Note: the PDK is modified. The flow below ran on IHP SG13G2 with a modified .lib file, in which the cells' delays, pin capacitances and power were randomly rescaled. The results are therefore not those of the original IHP SG13G2. The other PDK files (.lef, .gds, wire RC) are unchanged.

## src/rtl/result_packer.sv

```systemverilog
// Packs a serial LSB-first bit stream into WORD_W-bit words, each tagged with
// its length and ones count, and delivers them through a 2-entry valid/ready FIFO.
module result_packer #(
  parameter int WORD_W = 8,
  parameter int CNT_W  = 4
) (
  input  logic              clk,
  input  logic              rst,
  input  logic              in_valid,
  input  logic              in_bit,
  output logic              in_ready,
  input  logic              flush,
  output logic              out_valid,
  input  logic              out_ready,
  output logic [WORD_W-1:0] out_word,
  output logic [CNT_W-1:0]  out_len,
  output logic [CNT_W-1:0]  out_ones
);

  localparam logic [CNT_W-1:0] LAST_IDX = CNT_W'(WORD_W - 1);
  localparam logic [CNT_W-1:0] FULL_LEN = CNT_W'(WORD_W);

  logic [CNT_W-1:0]  r_bit_idx;
  logic [WORD_W-1:0] r_shift;
  logic [CNT_W-1:0]  r_ones;
  logic              r_flush_pend;

  logic [1:0]        r_count;
  logic [WORD_W-1:0] r_head_word, r_tail_word;
  logic [CNT_W-1:0]  r_head_len,  r_tail_len;
  logic [CNT_W-1:0]  r_head_ones, r_tail_ones;

  logic              w_accept;
  logic              w_last;
  logic              w_full_push;
  logic              w_flush_push;
  logic              w_flush_set;
  logic              w_push;
  logic              w_pop;
  logic [WORD_W-1:0] w_new_shift;
  logic [CNT_W-1:0]  w_new_ones;
  logic [WORD_W-1:0] w_push_word;
  logic [CNT_W-1:0]  w_push_len;
  logic [CNT_W-1:0]  w_push_ones;

  // in_ready depends on registered state only, so out_ready never reaches it.
  assign w_last   = (r_bit_idx == LAST_IDX);
  assign in_ready = !(w_last && (r_count == 2'd2)) && !r_flush_pend;
  assign w_accept = in_valid && in_ready;

  // Positions at and above r_bit_idx are always zero, so OR-ing inserts the bit.
  assign w_new_shift = r_shift | ((w_accept && in_bit) ? (WORD_W'(1) << r_bit_idx) : '0);
  assign w_new_ones  = r_ones + {{(CNT_W-1){1'b0}}, (w_accept && in_bit)};

  // A pending flush blocks acceptance, so at most one push source is active.
  assign w_full_push  = w_accept && w_last;
  assign w_flush_push = r_flush_pend && (r_count != 2'd2);
  assign w_push       = w_full_push || w_flush_push;
  assign w_pop        = (r_count != 2'd0) && out_ready;
  assign w_flush_set  = flush && !r_flush_pend && !w_full_push &&
                        ((r_bit_idx != '0) || w_accept);

  assign w_push_word = w_full_push ? w_new_shift : r_shift;
  assign w_push_len  = w_full_push ? FULL_LEN    : r_bit_idx;
  assign w_push_ones = w_full_push ? w_new_ones  : r_ones;

  always_ff @(posedge clk) begin
    if (rst) begin
      r_bit_idx    <= '0;
      r_shift      <= '0;
      r_ones       <= '0;
      r_flush_pend <= 1'b0;
    end else begin
      if (w_push) begin
        r_bit_idx <= '0;
        r_shift   <= '0;
        r_ones    <= '0;
      end else if (w_accept) begin
        r_bit_idx <= r_bit_idx + 1'b1;
        r_shift   <= w_new_shift;
        r_ones    <= w_new_ones;
      end
      if (w_flush_push) begin
        r_flush_pend <= 1'b0;
      end else if (w_flush_set) begin
        r_flush_pend <= 1'b1;
      end
    end
  end

  // Two-entry FIFO: head drives the outputs, tail holds the second word.
  always_ff @(posedge clk) begin
    if (rst) begin
      r_count     <= 2'd0;
      r_head_word <= '0;
      r_head_len  <= '0;
      r_head_ones <= '0;
      r_tail_word <= '0;
      r_tail_len  <= '0;
      r_tail_ones <= '0;
    end else begin
      case (r_count)
        2'd0: begin
          if (w_push) begin
            r_head_word <= w_push_word;
            r_head_len  <= w_push_len;
            r_head_ones <= w_push_ones;
            r_count     <= 2'd1;
          end
        end
        2'd1: begin
          if (w_push && w_pop) begin
            r_head_word <= w_push_word;
            r_head_len  <= w_push_len;
            r_head_ones <= w_push_ones;
          end else if (w_push) begin
            r_tail_word <= w_push_word;
            r_tail_len  <= w_push_len;
            r_tail_ones <= w_push_ones;
            r_count     <= 2'd2;
          end else if (w_pop) begin
            r_count <= 2'd0;
          end
        end
        default: begin
          if (w_pop) begin
            r_head_word <= r_tail_word;
            r_head_len  <= r_tail_len;
            r_head_ones <= r_tail_ones;
            if (w_push) begin
              r_tail_word <= w_push_word;
              r_tail_len  <= w_push_len;
              r_tail_ones <= w_push_ones;
            end else begin
              r_count <= 2'd1;
            end
          end
        end
      endcase
    end
  end

  assign out_valid = (r_count != 2'd0);
  assign out_word  = r_head_word;
  assign out_len   = r_head_len;
  assign out_ones  = r_head_ones;

endmodule

```

## config.mk

```make
export PLATFORM = ihp-sg13g2
export DESIGN_NAME = result_packer
export DESIGN_NICKNAME = d
export VERILOG_FILES = /design/src/rtl/result_packer.sv
export SDC_FILE = /design/constraint.sdc
export NUM_CORES = 1
export LEC_CHECK = 0
export BUFFER_PORTS_ARGS = -buffer_cell sg13g2_buf_2
export CORE_MARGIN = 20
export CORE_UTILIZATION = 30
export CTS_CLUSTER_DIAMETER = 50
export DETAILED_ROUTE_END_ITERATION = 8
export HOLD_SLACK_MARGIN = 0.06
export LIB_FILES = /design/modified/sg13g2_stdcell_typ_1p20V_25C.lib
export SKIP_LAST_GASP = 1
export SLEW_MARGIN = 0
export SYNTH_ARGS = -nofsm -noshare
export SYNTH_HDL_FRONTEND = slang
export SYNTH_SLANG_ARGS = --single-unit
```

## constraint.sdc

```tcl
create_clock -name clk -period 1.3 [get_ports clk]
set_input_delay 0.065 -clock clk [delete_from_list [all_inputs] [get_ports clk]]
set_output_delay 0.065 -clock clk [all_outputs]
set_load 0.005 [all_outputs]
```

## ihp-sg13g2_excerpts/config.mk

```make
# From ihp-sg13g2/config.mk (excerpt)
# The design's config.mk overrides what is set with ?=.
export DONT_USE_CELLS += \
sg13g2_lgcp_1 \
sg13g2_sighold \
sg13g2_slgcp_1 \
sg13g2_dfrbp_2
export IO_PLACER_V ?= Metal2
export IO_PLACER_H ?= Metal3
export MIN_ROUTING_LAYER    ?= Metal2
export MAX_ROUTING_LAYER    ?= Metal5
```

## ihp-sg13g2_excerpts/tech.lef

```lef
# From ihp-sg13g2/lef/sg13g2_tech.lef (excerpt)
LAYER Metal2
  TYPE ROUTING ;
  DIRECTION VERTICAL ;
  PITCH 0.48 ;
  WIDTH 0.20 ;
END Metal2
LAYER Metal3
  TYPE ROUTING ;
  DIRECTION HORIZONTAL ;
  PITCH 0.42 ;
  WIDTH 0.20 ;
END Metal3
LAYER Metal4
  TYPE ROUTING ;
  DIRECTION VERTICAL ;
  PITCH 0.48 ;
  WIDTH 0.20 ;
END Metal4
LAYER Metal5
  TYPE ROUTING ;
  DIRECTION HORIZONTAL ;
  PITCH 0.42 ;
  WIDTH 0.20 ;
END Metal5
# From ihp-sg13g2/lef/sg13g2_stdcell.lef (excerpt)
SITE CoreSite
  CLASS CORE ;
  SIZE 0.48 BY 3.78 ;
END CoreSite
```

## ihp-sg13g2_excerpts/setRC.tcl

```tcl
# From ihp-sg13g2/setRC.tcl (excerpt)
# kohm/um and pF/um, for estimates until the routed wires are extracted.
set_layer_rc -layer Metal2 -resistance 2.53519E-03 -capacitance 1.69121E-04
set_layer_rc -layer Metal3 -resistance 1.54329E-03 -capacitance 1.82832E-04
set_layer_rc -layer Metal4 -resistance 6.31424E-04 -capacitance 1.66454E-04
set_layer_rc -layer Metal5 -resistance 6.84051E-04 -capacitance 8.57431E-05
set_wire_rc -signal -resistance 2.07259E-03 -capacitance 1.73072E-04
set_wire_rc -clock -resistance 2.48603E-03 -capacitance 1.44812E-04
```

## ihp-sg13g2_excerpts/modified/cells.lib

```liberty
/* Modified .lib (not the original IHP SG13G2 values) */
/* Excerpt of the modified library that the flow read. It holds, for a selection of cell families,
   the type with the most instances after synthesis of run 1. Some cells of the worst setup path
   after layout of run 1 are included. Delay tables are given for some arcs of that path, cut to the
   rows and columns near its slews and loads. The other tables are samples, cut to their first index
   points. Other cells, attributes and tables are omitted. */
/* /design/modified/sg13g2_stdcell_typ_1p20V_25C.lib (modified) */
library (sg13g2_stdcell_typ_1p20V_25C) {
  delay_model : table_lookup;
  capacitive_load_unit (1,pf);
  leakage_power_unit : "1pW";
  time_unit : "1ns";
  voltage_unit : "1V";
  input_threshold_pct_fall : 50;
  input_threshold_pct_rise : 50;
  nom_voltage : 1.2;
  output_threshold_pct_fall : 50;
  output_threshold_pct_rise : 50;
  slew_lower_threshold_pct_fall : 20;
  slew_lower_threshold_pct_rise : 20;
  slew_upper_threshold_pct_fall : 80;
  slew_upper_threshold_pct_rise : 80;
  power_lut_template (POWER_7x7ds1) {
    variable_1 : input_transition_time;
    variable_2 : total_output_net_capacitance;
  }
  lu_table_template (TIMING_DELAY_7x7ds1) {
    variable_1 : input_net_transition;
    variable_2 : total_output_net_capacitance;
  }
  power_lut_template (passive_POWER_7x1ds1) {
    variable_1 : input_transition_time;
  }
  cell (sg13g2_a21oi_1) {
    area : 9.072;
    cell_leakage_power : 125.925;
    pin (Y) {
      direction : "output";
      function : "!((A1*A2)+B1)";
      internal_power () {
        related_pin : "B1";
        rise_power (POWER_7x7ds1) {
          index_1 ("0.0186, 0.0966");
          index_2 ("0.001, 0.0234, 0.039");
          values ( \
            "0.00310874, 0.003729, 0.00367178", \
            "0.00302634, 0.00338401, 0.00345059" \
          );
        }
      }
    }
    pin (A1) {
      direction : "input";
      capacitance : 0.00277281;
    }
    pin (A2) {
      direction : "input";
      capacitance : 0.00280553;
    }
    pin (B1) {
      direction : "input";
      capacitance : 0.00264803;
    }
  }
  cell (sg13g2_a21oi_2) {
    area : 14.5152;
    pin (Y) {
      direction : "output";
      function : "!((A1*A2)+B1)";
      timing () {
        related_pin : "A1";
        timing_sense : negative_unate;
        timing_type : combinational;
        cell_rise (TIMING_DELAY_7x7ds1) {
          index_1 ("0.174, 0.3294");
          index_2 ("0.001, 0.0468, 0.078");
          values ( \
            "0.0738204, 0.218979, 0.303698", \
            "0.0875738, 0.262848, 0.35328" \
          );
        }
      }
    }
    pin (A1) {
      direction : "input";
      capacitance : 0.005348;
    }
    pin (A2) {
      direction : "input";
      capacitance : 0.00559386;
    }
    pin (B1) {
      direction : "input";
      capacitance : 0.0051889;
    }
  }
  cell (sg13g2_and2_1) {
    area : 9.072;
    cell_leakage_power : 162.38;
    pin (X) {
      direction : "output";
      function : "(A*B)";
      timing () {
        related_pin : "A";
        timing_sense : positive_unate;
        timing_type : combinational;
        cell_rise (TIMING_DELAY_7x7ds1) {
          index_1 ("0.0186, 0.0966");
          index_2 ("0.0234, 0.039, 0.0648");
          values ( \
            "0.0851017, 0.112635, 0.157761", \
            "0.105994, 0.133479, 0.178705" \
          );
        }
      }
    }
    pin (A) {
      direction : "input";
      capacitance : 0.00175437;
    }
    pin (B) {
      direction : "input";
      capacitance : 0.00174992;
    }
  }
  cell (sg13g2_buf_1) {
    area : 7.2576;
    cell_leakage_power : 100.388;
    pin (X) {
      direction : "output";
      function : "A";
      timing () {
        related_pin : "A";
        timing_sense : positive_unate;
        timing_type : combinational;
        cell_rise (TIMING_DELAY_7x7ds1) {
          index_1 ("0.0186, 0.0966, 0.174, 0.3294");
          index_2 ("0.0234, 0.039");
          values ( \
            "0.0853331, 0.117579", \
            "0.110429, 0.142727", \
            "0.126376, 0.158614", \
            "0.150001, 0.182178" \
          );
        }
      }
    }
    pin (A) {
      direction : "input";
      capacitance : 0.00205968;
    }
  }
  cell (sg13g2_dfrbpq_1) {
    area : 48.9888;
    cell_leakage_power : 551.357;
    pin (Q) {
      direction : "output";
      function : "IQ";
      timing () {
        related_pin : "CLK";
        timing_sense : non_unate;
        timing_type : rising_edge;
        cell_rise (TIMING_DELAY_7x7ds1) {
          index_1 ("0.0186, 0.0966");
          index_2 ("0.0234, 0.039, 0.0648");
          values ( \
            "0.128502, 0.153626, 0.19531", \
            "0.150627, 0.175818, 0.217295" \
          );
        }
      }
    }
    pin (CLK) {
      direction : "input";
      capacitance : 0.00271429;
      internal_power () {
        rise_power (passive_POWER_7x1ds1) {
          index_1 ("0.0186, 0.0966, 0.174");
          values ( \
            "0.017233, 0.0166304, 0.0166716" \
          );
        }
      }
    }
    pin (D) {
      direction : "input";
      capacitance : 0.00139123;
    }
    pin (RESET_B) {
      direction : "input";
      capacitance : 0.00498493;
    }
    ff (IQ,IQN) {
      clear : "RESET_B'";
      clocked_on : "CLK";
      next_state : "D";
    }
  }
  cell (sg13g2_inv_1) {
    area : 5.4432;
    cell_leakage_power : 55.4428;
    pin (Y) {
      direction : "output";
      function : "!(A)";
      timing () {
        related_pin : "A";
        timing_sense : negative_unate;
        timing_type : combinational;
        cell_rise (TIMING_DELAY_7x7ds1) {
          index_1 ("0.0186, 0.0966");
          index_2 ("0.001, 0.0234, 0.039");
          values ( \
            "0.0193308, 0.0798031, 0.120449", \
            "0.0374434, 0.119736, 0.162001" \
          );
        }
      }
    }
    pin (A) {
      direction : "input";
      capacitance : 0.00217926;
    }
  }
  cell (sg13g2_mux2_1) {
    area : 18.144;
    cell_leakage_power : 137.95;
    pin (X) {
      direction : "output";
      function : "(!S*A0)+(S*A1)";
      timing () {
        related_pin : "A0";
        timing_sense : positive_unate;
        timing_type : combinational;
        cell_rise (TIMING_DELAY_7x7ds1) {
          index_1 ("0.0186, 0.0966");
          index_2 ("0.001, 0.0234");
          values ( \
            "0.0482127, 0.0913093", \
            "0.0698852, 0.113185" \
          );
        }
      }
    }
    pin (A0) {
      direction : "input";
      capacitance : 0.00214102;
    }
    pin (A1) {
      direction : "input";
      capacitance : 0.00222115;
    }
    pin (S) {
      direction : "input";
      capacitance : 0.00388874;
    }
  }
  cell (sg13g2_nand2_1) {
    area : 7.2576;
    cell_leakage_power : 84.4954;
    pin (Y) {
      direction : "output";
      function : "!(A*B)";
    }
    pin (A) {
      direction : "input";
      capacitance : 0.00277049;
    }
    pin (B) {
      direction : "input";
      capacitance : 0.002859;
    }
  }
  cell (sg13g2_nand3_1) {
    area : 9.072;
    pin (Y) {
      direction : "output";
      function : "!(A*B*C)";
      timing () {
        related_pin : "B";
        timing_sense : negative_unate;
        timing_type : combinational;
        cell_fall (TIMING_DELAY_7x7ds1) {
          index_1 ("0.0186, 0.0966, 0.174");
          index_2 ("0.0234, 0.039, 0.0648");
          values ( \
            "0.137709, 0.2056, 0.317849", \
            "0.162837, 0.231071, 0.343451", \
            "0.185866, 0.25529, 0.368067" \
          );
        }
      }
    }
    pin (A) {
      direction : "input";
      capacitance : 0.00276458;
    }
    pin (B) {
      direction : "input";
      capacitance : 0.00288911;
    }
    pin (C) {
      direction : "input";
      capacitance : 0.00286;
    }
  }
  cell (sg13g2_nor2_1) {
    area : 7.2576;
    cell_leakage_power : 48.9249;
    pin (Y) {
      direction : "output";
      function : "!(A+B)";
      internal_power () {
        related_pin : "B";
        rise_power (POWER_7x7ds1) {
          index_1 ("0.0186, 0.0966");
          index_2 ("0.001, 0.0234, 0.039");
          values ( \
            "0.0025335, 0.00300736, 0.0030102", \
            "0.00243888, 0.00272008, 0.00276036" \
          );
        }
      }
    }
    pin (A) {
      direction : "input";
      capacitance : 0.00297987;
    }
    pin (B) {
      direction : "input";
      capacitance : 0.00286068;
    }
  }
  cell (sg13g2_nor3_1) {
    area : 9.072;
    pin (Y) {
      direction : "output";
      function : "!(A+B+C)";
      timing () {
        related_pin : "B";
        timing_sense : negative_unate;
        timing_type : combinational;
        cell_rise (TIMING_DELAY_7x7ds1) {
          index_1 ("0.0186, 0.0966, 0.174");
          index_2 ("0.001, 0.0234");
          values ( \
            "0.0449371, 0.170204", \
            "0.0607842, 0.188303", \
            "0.0708265, 0.204834" \
          );
        }
      }
    }
    pin (A) {
      direction : "input";
      capacitance : 0.00295076;
    }
    pin (B) {
      direction : "input";
      capacitance : 0.00296181;
    }
    pin (C) {
      direction : "input";
      capacitance : 0.00284078;
    }
  }
  cell (sg13g2_o21ai_1) {
    area : 9.072;
    cell_leakage_power : 106.378;
    pin (Y) {
      direction : "output";
      function : "!((A1+A2)*B1)";
      timing () {
        related_pin : "A1";
        timing_sense : negative_unate;
        timing_type : combinational;
        cell_rise (TIMING_DELAY_7x7ds1) {
          index_1 ("0.0186, 0.0966, 0.174");
          index_2 ("0.001, 0.0234");
          values ( \
            "0.0675099, 0.225863", \
            "0.0963018, 0.258592", \
            "0.115023, 0.286603" \
          );
        }
      }
    }
    pin (A1) {
      direction : "input";
      capacitance : 0.00242752;
    }
    pin (A2) {
      direction : "input";
      capacitance : 0.00240523;
    }
    pin (B1) {
      direction : "input";
      capacitance : 0.00231093;
    }
  }
  cell (sg13g2_or4_1) {
    area : 14.5152;
    cell_leakage_power : 100.528;
    pin (X) {
      direction : "output";
      function : "(A+B+C+D)";
      timing () {
        related_pin : "A";
        timing_sense : positive_unate;
        timing_type : combinational;
        cell_rise (TIMING_DELAY_7x7ds1) {
          index_1 ("0.0186, 0.0966, 0.174");
          index_2 ("0.001, 0.0234");
          values ( \
            "0.039179, 0.0795708", \
            "0.0641654, 0.104468", \
            "0.0814314, 0.122451" \
          );
        }
      }
    }
    pin (A) {
      direction : "input";
      capacitance : 0.00209616;
    }
    pin (B) {
      direction : "input";
      capacitance : 0.00202269;
    }
    pin (C) {
      direction : "input";
      capacitance : 0.00199616;
    }
    pin (D) {
      direction : "input";
      capacitance : 0.00192965;
    }
  }
  cell (sg13g2_tiehi) {
    area : 7.2576;
    cell_leakage_power : 56.9048;
    pin (L_HI) {
      direction : "output";
      function : "1";
    }
  }
  cell (sg13g2_xnor2_1) {
    area : 14.5152;
    cell_leakage_power : 140.232;
    pin (Y) {
      direction : "output";
      function : "!(A^B)";
      timing () {
        related_pin : "A";
        timing_sense : non_unate;
        timing_type : combinational;
        cell_rise (TIMING_DELAY_7x7ds1) {
          index_1 ("0.0186, 0.0966");
          index_2 ("0.001, 0.0234, 0.039");
          values ( \
            "0.0348135, 0.119306, 0.176862", \
            "0.0524402, 0.139893, 0.197683" \
          );
        }
      }
    }
    pin (A) {
      direction : "input";
      capacitance : 0.00494718;
    }
    pin (B) {
      direction : "input";
      capacitance : 0.00447771;
    }
  }
}
```

(results with the modified .lib)
# ---- Use of the excerpt's cells after synthesis of run 1
# lib_cell count total_area_um2
set synth_cells_by_type {}
lappend synth_cells_by_type {dfrbpq_1 51 2498.4}
lappend synth_cells_by_type {nor2_1 46 333.8}
lappend synth_cells_by_type {a21oi_1 35 317.5}
lappend synth_cells_by_type {nand2_1 30 217.7}
lappend synth_cells_by_type {nor3_1 21 190.5}
lappend synth_cells_by_type {nand3_1 14 127.0}
lappend synth_cells_by_type {o21ai_1 13 117.9}
lappend synth_cells_by_type {inv_1 12 65.3}
lappend synth_cells_by_type {buf_1 10 72.6}
lappend synth_cells_by_type {xnor2_1 8 116.1}
lappend synth_cells_by_type {mux2_1 7 127.0}
lappend synth_cells_by_type {and2_1 4 36.3}
lappend synth_cells_by_type {a21oi_2 2 29.0}
lappend synth_cells_by_type {or4_1 2 29.0}
lappend synth_cells_by_type {tiehi 1 7.3}
lappend synth_cells_by_type {{types not in the excerpt (16)} 46 542.4}
lappend synth_cells_by_type {total 302 4828.0}

# ---- Worst setup path after layout of run 1, arc by arc
# Extracted parasitics: loads include the wires, and delays are computed at the effective capacitance, not at the whole load.
dict set report layout_path_start {
  path_type {register to register}
  launch_clock_arrival_ns 0.1617
}
# lib_cell arc edges input_wire_delay_ns in_slew_ns output_load_pF cell_delay_ns t_out_ns
set layout_arcs {}
lappend layout_arcs {dfrbpq_1 {CLK to Q} {rise to rise} 0.0000 0.0339 0.0290 0.1416 0.3033}
lappend layout_arcs {and2_1 {A to X} {rise to rise} 0.0002 0.0714 0.0293 0.1093 0.4128}
lappend layout_arcs {nand3_1 {B to Y} {rise to fall} 0.0005 0.0797 0.0316 0.1929 0.6063}
lappend layout_arcs {a21oi_2 {A1 to Y} {fall to rise} 0.0005 0.2003 0.0214 0.1430 0.7497}
lappend layout_arcs {buf_1 {A to X} {rise to rise} 0.0002 0.1097 0.0237 0.1136 0.8635}
lappend layout_arcs {buf_1 {A to X} {rise to rise} 0.0004 0.0764 0.0344 0.1262 0.9901}
lappend layout_arcs {nor2_1 {B to Y} {rise to fall} 0.0004 0.1079 0.0038 0.0345 1.0250}
lappend layout_arcs {nor3_1 {B to Y} {fall to rise} 0.0000 0.0223 0.0041 0.0632 1.0882}
dict set report layout_path_end {
  arrival_ns 1.0882
  required_time_ns 1.3904
  setup_slack_ns 0.3022
}

(results with the modified .lib)
==> impl_results.md, run 1 <==
* Area grow syn2layout at 14.8%
* Hold Path Class: primary input to flip-flop
* Sequential element share of the synthesized area at 0.517
* Crit start category: flip-flop
* Setup crit end kind: flip-flop
* Slew margin rel. at 0.903
* Crit path max fanout at 8
* Total power density per cell area at around 800 mW/mm²
* Tap Count at 0
* RR Startpoint: r_bit_idx[0]
* CTS Buffer Depth at 2
* Max-cap violations at 0
* Clock Pin Slew Worst Setup and Hold Paths at 0.04 ns
* Drt drc at 0
* Root Driver: buf_4
* Most frequent cells in the layout: 51 x dfrbpq_1, 51 x tiehi, 46 x nor2_1
* Hold_sp: rst
* Slew Viols, Final at 0
* Min cycle time layout at about 1 ns
* Setup repair bufs after CTS at 0
* Grt peak-use layer: Metal2
* Area occupied by multi-input gates at between 0.002 and 0.0025 mm²
* Fill cell count at between 1000 and 1500
* DRT iter0 DRCs at 99
* Post-layout util at 0.363
* Largest net degree at the start of global routing at 9
* # nets final at between 300 and 400
* Switch share at 0.107
* IO Pins at 24
* Main synth FF type: dfrbpq_1
* CP required at 1.39 ns
* Clk_skew at 0.00454 ns
* Combinational power share at 0.051
* Max Fclk at around 1000 MHz
* DIE AREA at ~0.028 mm²
* CTS tree: built
* Drt pass-1 iters at 4
* Via count at approximately 2200
* Delay of the slowest critical-path stage at 0.19 ns
* Worst EP arrival at 1.09 ns
* Cell variety after synth at 31
* Hold path depth at 3
* Worst R2R End: out_word[5]
* #FFs+latches synth at a little over 50
* Port bufs at 23
* Crit share post-route at 0.768
* Switch Pwr at a little under 500 µW
* Vias per cell at 5.66
* Hold Path Sink: r_ones[2]
* Final Wtd Congestion at just under 0.5
* Routed Wire Length at 8400 µm
* Cell Rows at 32
* Die Wd at 167 µm
* Storage element area at 0.00250 mm²
* Number of global-route vias before repair at 2359
* CTS buffer count at 9
* Unrepaired setup endpoints after global routing: false
* Worst R2R Path Depth at 7
* Mapped Avg Cell Area at 16.0 µm²
* Dpl hpwl at between 6000 and 7000 µm
* Static leakage at 601 nW
* Critical-path top delay cell: nand3_1
* Power share of the clock group at 0.188
* Internal at 4.03 mW
* Placeable Area at between 0.015 and 0.02 mm²
* H-Tree Depth at 3
* Synth top area share at 0.517
* Die Y at 167 µm
* Measured slew at the worst slew-check pin at 0.243 ns
* Area leader, netlist: dfrbpq_1
* Critical path type: flip-flop to flip-flop
* Max rail drop VDD at around 15000 µV
* Total Negative Setup Slacks at 0 ns
* Flop pwr share at 0.761
* Metal2 Resource Use GR at 0.104
* Worst skew pair latency at 0.17 ns
* # setup viols final at 0
* CP Cell Sequence: and2_1 -> nand3_1 -> a21oi_2 -> buf_1 -> buf_1 -> nor2_1 -> nor3_1
* Area contributors post-synth: dfrbpq_1 52%, nor2_1 6.9%, a21oi_1 6.6%, nand2_1 4.5%, nor3_1 3.9%
* Post-DRT Antenna Nets at 0
* Ratio of cells with drive above 1 in the final layout at 0.105
* WL/cell at 21.5 µm
* Metal3 Use GR at 0.0726
* Yosys warnings at 1
* First-pass GRT wire length at ~14000 µm
* # diodes at 0
* Pins over their fanout limit at 0
* Sink Count at 51
* Final Hold Vio Count at 0
* Antenna violations before repair at 0
* Remaining global-route overflow at 0
* Initial Util at 0.316
* Mapped Area at a little under 0.005 mm²
* Most used cell, CP: buf_1
* Total track usage at 0.0432
* Setup slack, reg-to-reg at 0.30 ns
* Metal4 Use GR at 0
* Post-synthesis cell count at 302
* Status: complete, no violations
* Cells resized by post-CTS repair at 0
## cell usage after synthesis (all sizes together) (4+ instances only)
cell type / instances
and2: 4
nand2: 30
o21ai: 13
inv: 12
nor3: 21
buf: 20
dfrbpq: 51
a21oi: 37
mux2: 7
nor2b: 5
nand3b: 4
nand4: 4
nor2: 46
xnor2: 8
nand3: 14
nand2b: 6
## how the worst max path moves through the flow
stage                             from     endpoint  cells after the start
after floorplan           r_bit_idx[0]   out_len[0]                      9
after global placement    r_bit_idx[0]  out_word[2]                      7
after detailed placement  r_bit_idx[0]  out_word[5]                      7
after CTS                 r_bit_idx[0]  out_word[5]                      7
after global routing      r_bit_idx[0]  out_word[5]                      7
final                     r_bit_idx[0]  out_word[5]                      7
## kinds of logic (layout without fill, tap and decap cells)
logic type / after synthesis / in the layout / synth area share
simple gates: 142 / 142 / 0.249
compound gates: 59 / 59 / 0.120
flops: 51 / 51 / 0.517
buf+inv: 32 / 71 / 0.0556
xor+xnor: 10 / 10 / 0.0301
mux: 7 / 7 / 0.0263
other cells: 1 / 51 / 0.00150
## routing by layer
| metal | vias to the layer above | wire, µm |
|---|---|---|
| Metal3 | 35 | 3980 |
| Metal2 | 997 | 4270 |
| Metal5 | - | 0 |
| Metal1 | 1183 | - |
| Metal4 | 0 | 146 |
## layout make-up
type | instances | area share
Sequential cell | 51 | 0.451
Multi-Input combinational cell | 218 | 0.371
Timing Repair Buffer | 45 | 0.0681
Tie cell | 51 | 0.0668
Clock buffer | 14 | 0.0318
Inverter | 12 | 0.0118
## worst max-delay path: cells and delay by family, from the launching register on
kind            cells  cell delay, ns
compound gates      1            0.14
buf+inv             2            0.24
flops               1            0.14
simple gates        4            0.39
## state kept, by name, summed over array words and instances (netlist names)
name	flops
out_word	8
r_shift	8
r_tail_word	8
out_len	4
out_ones	4
r_bit_idx	4
r_ones	4
r_tail_len	4
r_tail_ones	4
r_count	2
r_flush_pend	1
## metrics by stage
| stage | instance area [µm²] | power [mW] | setup WS (ns) | hold WS (ns) | std cells |
|---|---|---|---|---|---|
| 6_report | 5540 | 4.51 | 0.302 | 0.0667 | 391 |
| 5_1_grt | 5540 | 4.63 | 0.209 | 0.0672 | 391 |
| 4_1_cts | 5540 | 4.54 | 0.303 | 0.0605 | 391 |
| 3_5_place_dp | 5350 | 3.69 | 0.311 | 0.171 | 376 |
| 3_3_place_gp | 5350 | 3.69 | 0.338 | 0.171 | 376 |
| 2_1_floorplan | 5190 | 3.62 | 0.574 | 0.145 | 352 |
## what timing repair did
item,in CTS,in global routing
hold buffers,1,0
setup endpoints to repair,0,0
endpoints found under the hold margin,1,0
## power groups by stage
stage | Combinational (mW) | Sequential, mW | Clock, mW
5_1_grt | 0.258 | 3.43 | 0.940
4_1_cts | 0.231 | 3.43 | 0.878
2_1_floorplan | 0.157 | 3.46 | 0
3_5_place_dp | 0.227 | 3.47 | 0
3_3_place_gp | 0.228 | 3.46 | 0
6_report | 0.230 | 3.43 | 0.849
Power figures use the tool's default switching activity.
==> run 2, diff against run 1 <==
--- a/config.mk
+++ b/config.mk
@@ -5,6 +5,7 @@
 export SDC_FILE = /design/constraint.sdc
 export NUM_CORES = 1
 export LEC_CHECK = 0
+export ABC_AREA = 1
 export BUFFER_PORTS_ARGS = -buffer_cell sg13g2_buf_2
 export CORE_MARGIN = 20
 export CORE_UTILIZATION = 30
==> constraint.sdc (replaced) <==
create_clock -name clk -period 0.9 [get_ports clk]
set_input_delay 0.045 -clock clk [delete_from_list [all_inputs] [get_ports clk]]
set_output_delay 0.045 -clock clk [all_outputs]
set_load 0.005 [all_outputs]
(results with the modified .lib)
==> impl_results.md, run 2 <==
* First-pass GRT wire length at 13200 µm (was 14000 µm)
* Largest net degree at the start of global routing at 9 (unchanged)
* Wl on Metal2 at 4950 µm (was 4270 µm)
* Unrepaired setup endpoints after global routing: false (unchanged)
* Slew margin rel. at 0.952 (was 0.903)
* Area leader, netlist: dfrbpq_1 (unchanged)
* Number of global-route vias before repair at 2182 (was 2359)
* IO Pins at 24 (unchanged)
* Finished Layout Cells at 413 (was 391)
* Total Power Consumption at 6.72 mW (was 4.51 mW)
* Cell Rows at 32 (unchanged)
* Placed cells at 393 (was 376)
* Total power density per cell area at 1210 mW/mm² (was 814 mW/mm²)
* # nets final at 416 (was 394)
* Synth top area share at 0.537 (was 0.517)
* Die Wd at 165 µm (was 167 µm)
* WL Metal4 at 135 µm (was 146 µm)
* Antenna violations before repair at 0 (unchanged)
* Status: complete, no violations (unchanged)
* Final Hold Vio Count at 0 (unchanged)
* DIE AREA at 0.0271 mm² (was 0.0278 mm²)
* Via count at 2133 (was 2215)
* Slew Viols, Final at 0 (unchanged)
* Total track usage at 0.0437 (was 0.0432)
* Setup crit end kind: flip-flop (unchanged)
* Min cycle time layout at 0.830 ns (was 0.998 ns)
* Clk_skew at 0.00532 ns (was 0.00454 ns)
* CTS tree: built (unchanged)
* Worst skew pair latency at 0.17 ns (about the same)
* Area grow syn2layout at 19.2% (was 14.8%)
* Yosys warnings at 1 (unchanged)
* Area occupied by multi-input gates at 0.00185 mm² (was 0.00205 mm²)
* Worst EP arrival at 0.93 ns (was 1.09 ns)
* Static leakage at 591 nW (was 601 nW)
* Routed Wire Length at 8370 µm (was 8400 µm)
* Measured slew at the worst slew-check pin at 0.119 ns (was 0.243 ns)
* #FFs+latches synth at 51 (unchanged)
* WL Metal3 at 3290 µm (was 3980 µm)
* Ratio of cells with drive above 1 in the final layout at 0.153 (was 0.105)
* Initial Util at 0.309 (was 0.316)
* Storage element area at 0.00250 mm² (unchanged)
* Final Wtd Congestion at 0.466 (was 0.493)
* Most frequent cells in the layout: 89 x nor2_1, 51 x dfrbpq_1, 51 x tiehi (was 51 x dfrbpq_1, 51 x tiehi, 46 x nor2_1)
* Drt drc at 0 (unchanged)
* Port bufs at 23 (unchanged)
* Die Y at 165 µm (was 167 µm)
* Mapped Avg Cell Area at 15.3 µm² (was 16.0 µm²)
* CTS Buffer Depth at 2 (unchanged)
* Crit share post-route at 0.922 (was 0.768)
* H-Tree Depth at 3 (unchanged)
* Pre-CTS setup slack at 0.0399 ns (was 0.311 ns)
* # diodes at 0 (unchanged)
* Dpl hpwl at 6520 µm (was 6550 µm)
* Tap Count at 0 (unchanged)
* Total Negative Setup Slacks at 0 ns (unchanged)
* Max-cap violations at 0 (unchanged)
* Cell variety after synth at 25 (was 31)
* Critical path type: flip-flop to flip-flop (unchanged)
* # setup viols final at 0 (unchanged)
* Post-synthesis cell count at 305 (was 302)
* Sequential element share of the synthesized area at 0.537 (was 0.517)
* Mapped Area at 0.00465 mm² (was 0.00483 mm²)
* Pins over their fanout limit at 0 (unchanged)
* Max rail drop VDD at 21500 µV (was 15100 µV)
* Main synth FF type: dfrbpq_1 (unchanged)
* Hold Path Class: primary input to flip-flop (unchanged)
* Post-DRT Antenna Nets at 0 (unchanged)
* CP required at 1.00 ns (was 1.39 ns)
* Root Driver: buf_4 (unchanged)
* Commonest non-fill, non-tap cell in the layout: nor2_1
* CTS buffer count at 9 (unchanged)
* Crit path max fanout at 8 (unchanged)
* Max Fclk at 1210 MHz (was 1000 MHz)
* Worst setup margin at 0.0702 ns (was 0.302 ns)
* Drt pass-1 iters at 4 (unchanged)
* DRT iter0 DRCs at 73 (was 99)
* Area contributors post-synth: dfrbpq_1 54%, nor2_1 14%, a21oi_1 7.2%, nor3_1 5.8%, inv_1 2.5% (was dfrbpq_1 52%, nor2_1 6.9%, a21oi_1 6.6%, nand2_1 4.5%, nor3_1 3.9%)
* Vias per cell at 5.16 (was 5.66)
* Clock Pin Slew Worst Setup and Hold Paths at 0.03 ns (was 0.04 ns)
* Crit start category: flip-flop (unchanged)
* Placeable Area at 0.0150 mm² (was 0.0153 mm²)
* Remaining global-route overflow at 0 (unchanged)
* Commonest cells post-synth: 89 x nor2_1, 51 x dfrbpq_1, 37 x a21oi_1 (was 51 x dfrbpq_1, 46 x nor2_1, 35 x a21oi_1)
* Sink Count at 51 (unchanged)
* Most frequent cell after synthesis: nor2_1 (was dfrbpq_1)
* Fill cell count at 1000 (was 1027)
* WL/cell at 20.3 µm (was 21.5 µm)
run 2: cell types whose count changed in the layout (fill, tap and decap cells not counted), moves of 5 or more:
| cell | delta |
|---|---|
| and2_1 | +6 |
| buf_2 | +6 |
| inv_1 | +8 |
| mux2_1 | -7 |
| nand2_1 | -17 |
| nand2b_1 | -5 |
| nand3_1 | -11 |
| nor2_1 | +43 |
| nor3_1 | +9 |
| o21ai_1 | -5 |
run 2: kinds of logic (layout without fill, tap and decap cells):
logic type             after synthesis  after routing  synth area share
other                                1             51           0.00156
flip-flops                          51             51             0.537
XOR/XNOR                             4              4            0.0125
AO/OA/AOI/OAI                       47             47            0.0940
AND/OR/NAND/NOR                    165            165             0.290
buffers and inverters               37             95            0.0655
run 2: path summary, 6_finish.rpt:
kind | from | to | slack [ns] | cells after the start
setup / recovery | r_bit_idx[3] | r_tail_word[7] | 0.07 | 14
hold / removal | in_bit | r_shift[5] | 0.09 | 4
hold reg to reg | r_shift[6] | r_tail_word[6] | 0.17 | 2
setup reg to reg | r_bit_idx[3] | r_tail_word[7] | 0.07 | 14
run 2: layer usage:
layer	part of all wire	vias to the layer above	GRT usage
Metal5	0	-	0
Metal2	0.59	918	0.115
Metal1	-	1188	-
Metal3	0.39	27	0.0652
Metal4	0.016	0	0
run 2: worst max-delay path, cell delays in order, from the launching register on:
cell and delay (ns):
dfrbpq_1 0.12, inv_4 0.03, nand2_2 0.04, nor3_2 0.02, nor3_2 0.09, nand2_2 0.06, nand2_2 0.04, inv_2 0.04
nor3_2 0.05, nor2_2 0.05, inv_8 0.03, buf_4 0.08, nor2_1 0.02, a21oi_1 0.07, nor2_1 0.02
run 2: what timing repair did:
action	in CTS	in global routing
hold buffers	2	0
endpoints found under the hold margin	6	0
setup buffers	0	4
endpoints found under the setup margin	0	16
resized for setup	0	5
run 2: area by class of cell:
| class | count | share of cell area |
|---|---|---|
| sequential | 51 | 0.450 |
| timing repair buffer | 55 | 0.0873 |
| inverter | 26 | 0.0307 |
| multi-input combinational | 216 | 0.333 |
| tie | 51 | 0.0667 |
| clock buffer | 14 | 0.0317 |
run 2: through the flow:
step | instance area (µm²) | hold WS (ns) | util
5_1_grt | 5550 | 0.0829 | 0.369
2_1_floorplan | 5020 | 0.115 | -
6_report | 5550 | 0.0913 | 0.369
4_1_cts | 5500 | 0.0809 | 0.366
3_3_place_gp | 5290 | 0.164 | 0.352
3_5_place_dp | 5290 | 0.165 | 0.352
run 2: where the power goes:
group	internal (mW)	switching, mW
Clock	0.737	0.489
Sequential	4.99	0.0325
Combinational	0.220	0.253
==> run 3, diff against run 2 <==
--- a/config.mk
+++ b/config.mk
@@ -7,12 +7,15 @@
 export LEC_CHECK = 0
 export ABC_AREA = 1
 export BUFFER_PORTS_ARGS = -buffer_cell sg13g2_buf_2
+export CELL_PAD_IN_SITES_DETAIL_PLACEMENT = 0
+export CELL_PAD_IN_SITES_GLOBAL_PLACEMENT = 1
 export CORE_MARGIN = 20
 export CORE_UTILIZATION = 30
 export CTS_CLUSTER_DIAMETER = 50
 export DETAILED_ROUTE_END_ITERATION = 8
 export HOLD_SLACK_MARGIN = 0.06
 export LIB_FILES = /design/modified/sg13g2_stdcell_typ_1p20V_25C.lib
+export PLACE_DENSITY_LB_ADDON = 0.1
 export SKIP_LAST_GASP = 1
 export SLEW_MARGIN = 0
 export SYNTH_ARGS = -nofsm -noshare
(results with the modified .lib)
==> impl_results.md, run 3 (same netlist as run 2, synthesis figures left out) <==
* Cell Rows at 32 (unchanged)
* CP Cell Sequence: nand2_2 -> nor3_2 -> nor3_2 -> buf_1 -> nand2_1 -> buf_1 -> nor3_1 -> a21oi_1 -> nor2_1 (was inv_4 -> nand2_2 -> nor3_2 -> nor3_2 -> nand2_2 -> nand2_2 -> inv_2 -> nor3_2 -> nor2_2 -> inv_8 -> buf_4 -> nor2_1 -> a21oi_1 -> nor2_1)
* Die Y at 165 µm (unchanged)
* Setup crit end kind: flip-flop (unchanged)
* Most frequent cells in the layout: 89 x nor2_1, 51 x dfrbpq_1, 51 x tiehi (unchanged)
* Min cycle time layout at 0.819 ns (was 0.830 ns)
* Cell family with most CP delay: simple AND/OR/NAND/NOR gates (unchanged)
* Routed Wire Length at 8640 µm (was 8370 µm)
* First-pass GRT wire length at 14100 µm (was 13200 µm)
* Tap Count at 0 (unchanged)
* Clock Pin Slew Worst Setup and Hold Paths at 0.04 ns (was 0.03 ns)
* Worst R2R Path Depth at 9 (was 14)
* # diodes at 0 (unchanged)
* Delay of the slowest critical-path stage at 0.13 ns (was 0.12 ns)
* Port bufs at 23 (unchanged)
* Hold Path Class: primary input to flip-flop (unchanged)
* RR Startpoint: r_bit_idx[2] (was r_bit_idx[3])
* # setup viols final at 0 (unchanged)
* CTS tree: built (unchanged)
* Measured slew at the worst slew-check pin at 0.140 ns (was 0.119 ns)
* Total power density per cell area at 1220 mW/mm² (was 1210 mW/mm²)
* Total Negative Setup Slacks at 0 ns (unchanged)
* Initial Util at 0.309 (unchanged)
* Slew Viols, Final at 0 (unchanged)
* Number of global-route vias before repair at 2223 (was 2182)
* Final Hold Vio Count at 0 (unchanged)
* CTS Buffer Depth at 2 (unchanged)
* H-Tree Depth at 3 (unchanged)
* Dpl hpwl at 6790 µm (was 6520 µm)
* Max Fclk at 1220 MHz (was 1210 MHz)
* Max-cap violations at 0 (unchanged)
* Status: complete, no violations (unchanged)
* Drt drc at 0 (unchanged)
* Root Driver: buf_4 (unchanged)
* DIE AREA at 0.0271 mm² (unchanged)
* Clk_skew at 0.00431 ns (was 0.00532 ns)
* Pins over their fanout limit at 0 (unchanged)
* Total track usage at 0.0469 (was 0.0437)
* Die Wd at 165 µm (unchanged)
* Static leakage at 588 nW (was 591 nW)
* Worst skew pair latency at 0.17 ns (about the same)
* Finished Cell Area at 0.00552 mm² (was 0.00555 mm²)
* Hold_sp: in_bit (unchanged)
* Critical path type: flip-flop to flip-flop (unchanged)
* Crit path max fanout at 6 (was 8)
* Worst EP arrival at 0.92 ns (was 0.93 ns)
* Via count at 2083 (was 2133)
* Antenna violations before repair at 0 (unchanged)
* Dpl cell area at 0.00529 mm² (about the same)
* Largest net degree at the start of global routing at 9 (unchanged)
* Drt pass-1 iters at 4 (unchanged)
* Remaining global-route overflow at 0 (unchanged)
* Commonest non-fill, non-tap cell in the layout: nor2_1 (unchanged)
* Sink Count at 51 (unchanged)
* Vias per cell at 5.07 (was 5.16)
* WL/cell at 21.0 µm (was 20.3 µm)
* Worst R2R End: r_shift[3] (was r_tail_word[7])
* # nets final at 414 (was 416)
* Unrepaired setup endpoints after global routing: true (was false)
* Setup slack, reg-to-reg at 0.08 ns (was 0.07 ns)
* Crit start category: flip-flop (unchanged)
* Area grow syn2layout at 18.5% (was 19.2%)
* Max rail drop VDD at 13000 µV (was 21500 µV)
* CP required at 1.00 ns (about the same)
* Crit share post-route at 0.910 (was 0.922)
* Slew margin rel. at 0.944 (was 0.952)
* Hold path depth at 4 (unchanged)
* Post-DRT Antenna Nets at 0 (unchanged)
* IO Pins at 24 (unchanged)
* DRT iter0 DRCs at 53 (was 73)
* Final Wtd Congestion at 0.467 (was 0.466)
* Critical-path top delay cell: dfrbpq_1 (unchanged)
* Buf+Inv Stages, Crit Path at 2 (was 4)
* Ratio of cells with drive above 1 in the final layout at 0.146 (was 0.153)
* Hold Path Sink: r_ones[1] (was r_shift[5])
* Placeable Area at 0.0150 mm² (unchanged)
* CTS buffer count at 9 (unchanged)
* Total Power Consumption at 6.75 mW (was 6.72 mW)
run 3: cell count changes in the layout (fill, tap and decap cells not counted):
cell / delta
nor2b_2: +1
inv_1: +1
nand2_1: +1
nand2_2: -1
inv_2: -1
nor2b_1: -1
buf_4: -2
run 3: final cells by class:
cell class	count	area, µm²
clock buffers	14	176
fillers	1017	9520
inverters	26	169
multi-input cells	216	1850
flip-flops and latches	51	2500
tie cells	51	370
repair buffers	53	455
run 3: worst max-delay path by stage:
| stage | startpoint | end | slack [ns] | cells after the start |
|---|---|---|---|---|
| floorplan | r_bit_idx[3] | r_tail_ones[2] | 0.14 | 12 |
| global placement | r_bit_idx[3] | out_ones[0] | 0.07 | 11 |
| detailed placement | r_bit_idx[2] | r_tail_word[1] | 0.06 | 11 |
| CTS | r_bit_idx[2] | r_tail_word[1] | 0.04 | 11 |
| global route | r_bit_idx[3] | r_shift[3] | 0.002 | 10 |
| finish | r_bit_idx[2] | r_shift[3] | 0.08 | 9 |
run 3: through the flow:
step           utilization  setup slack, ns  hold slack, ns  std cells
3_3_place_gp         0.352           0.0697           0.168        394
3_5_place_dp         0.352           0.0603           0.171        394
6_report             0.367           0.0813          0.0844        411
5_1_grt              0.367          0.00199          0.0872        411
4_1_cts              0.366           0.0435          0.0826        410
2_1_floorplan            -            0.143           0.115        355
run 3: layer usage:
| metal | vias to the layer above | track usage | routed length [µm] |
|---|---|---|---|
| Metal5 | - | 0 | 0 |
| Metal4 | 0 | 0 | 20 |
| Metal3 | 6 | 0.0696 | 3480 |
| Metal2 | 887 | 0.125 | 5140 |
| Metal1 | 1190 | - | - |
run 3: power by group:
part           total [mW]  switching (mW)  internal, mW
clock                1.26           0.517         0.739
combinational       0.472           0.250         0.221
sequential           5.02          0.0312          4.99
total                6.75           0.798          5.95
run 3: worst reg2reg max path: stages (launching register included):
cell and delay, ns:
dfrbpq_1 0.13, nand2_2 0.04, nor3_2 0.03, nor3_2 0.07, buf_1 0.09, nand2_1 0.05
buf_1 0.09, nor3_1 0.12, a21oi_1 0.09, nor2_1 0.03
run 3: repair_timing:
item / in CTS / in global routing
setup buffers: 0 / 1
gates resized for setup: 0 / 3
hold endpoints to repair: 6 / 0
hold buffers: 2 / 0
setup endpoints to repair: 0 / 10
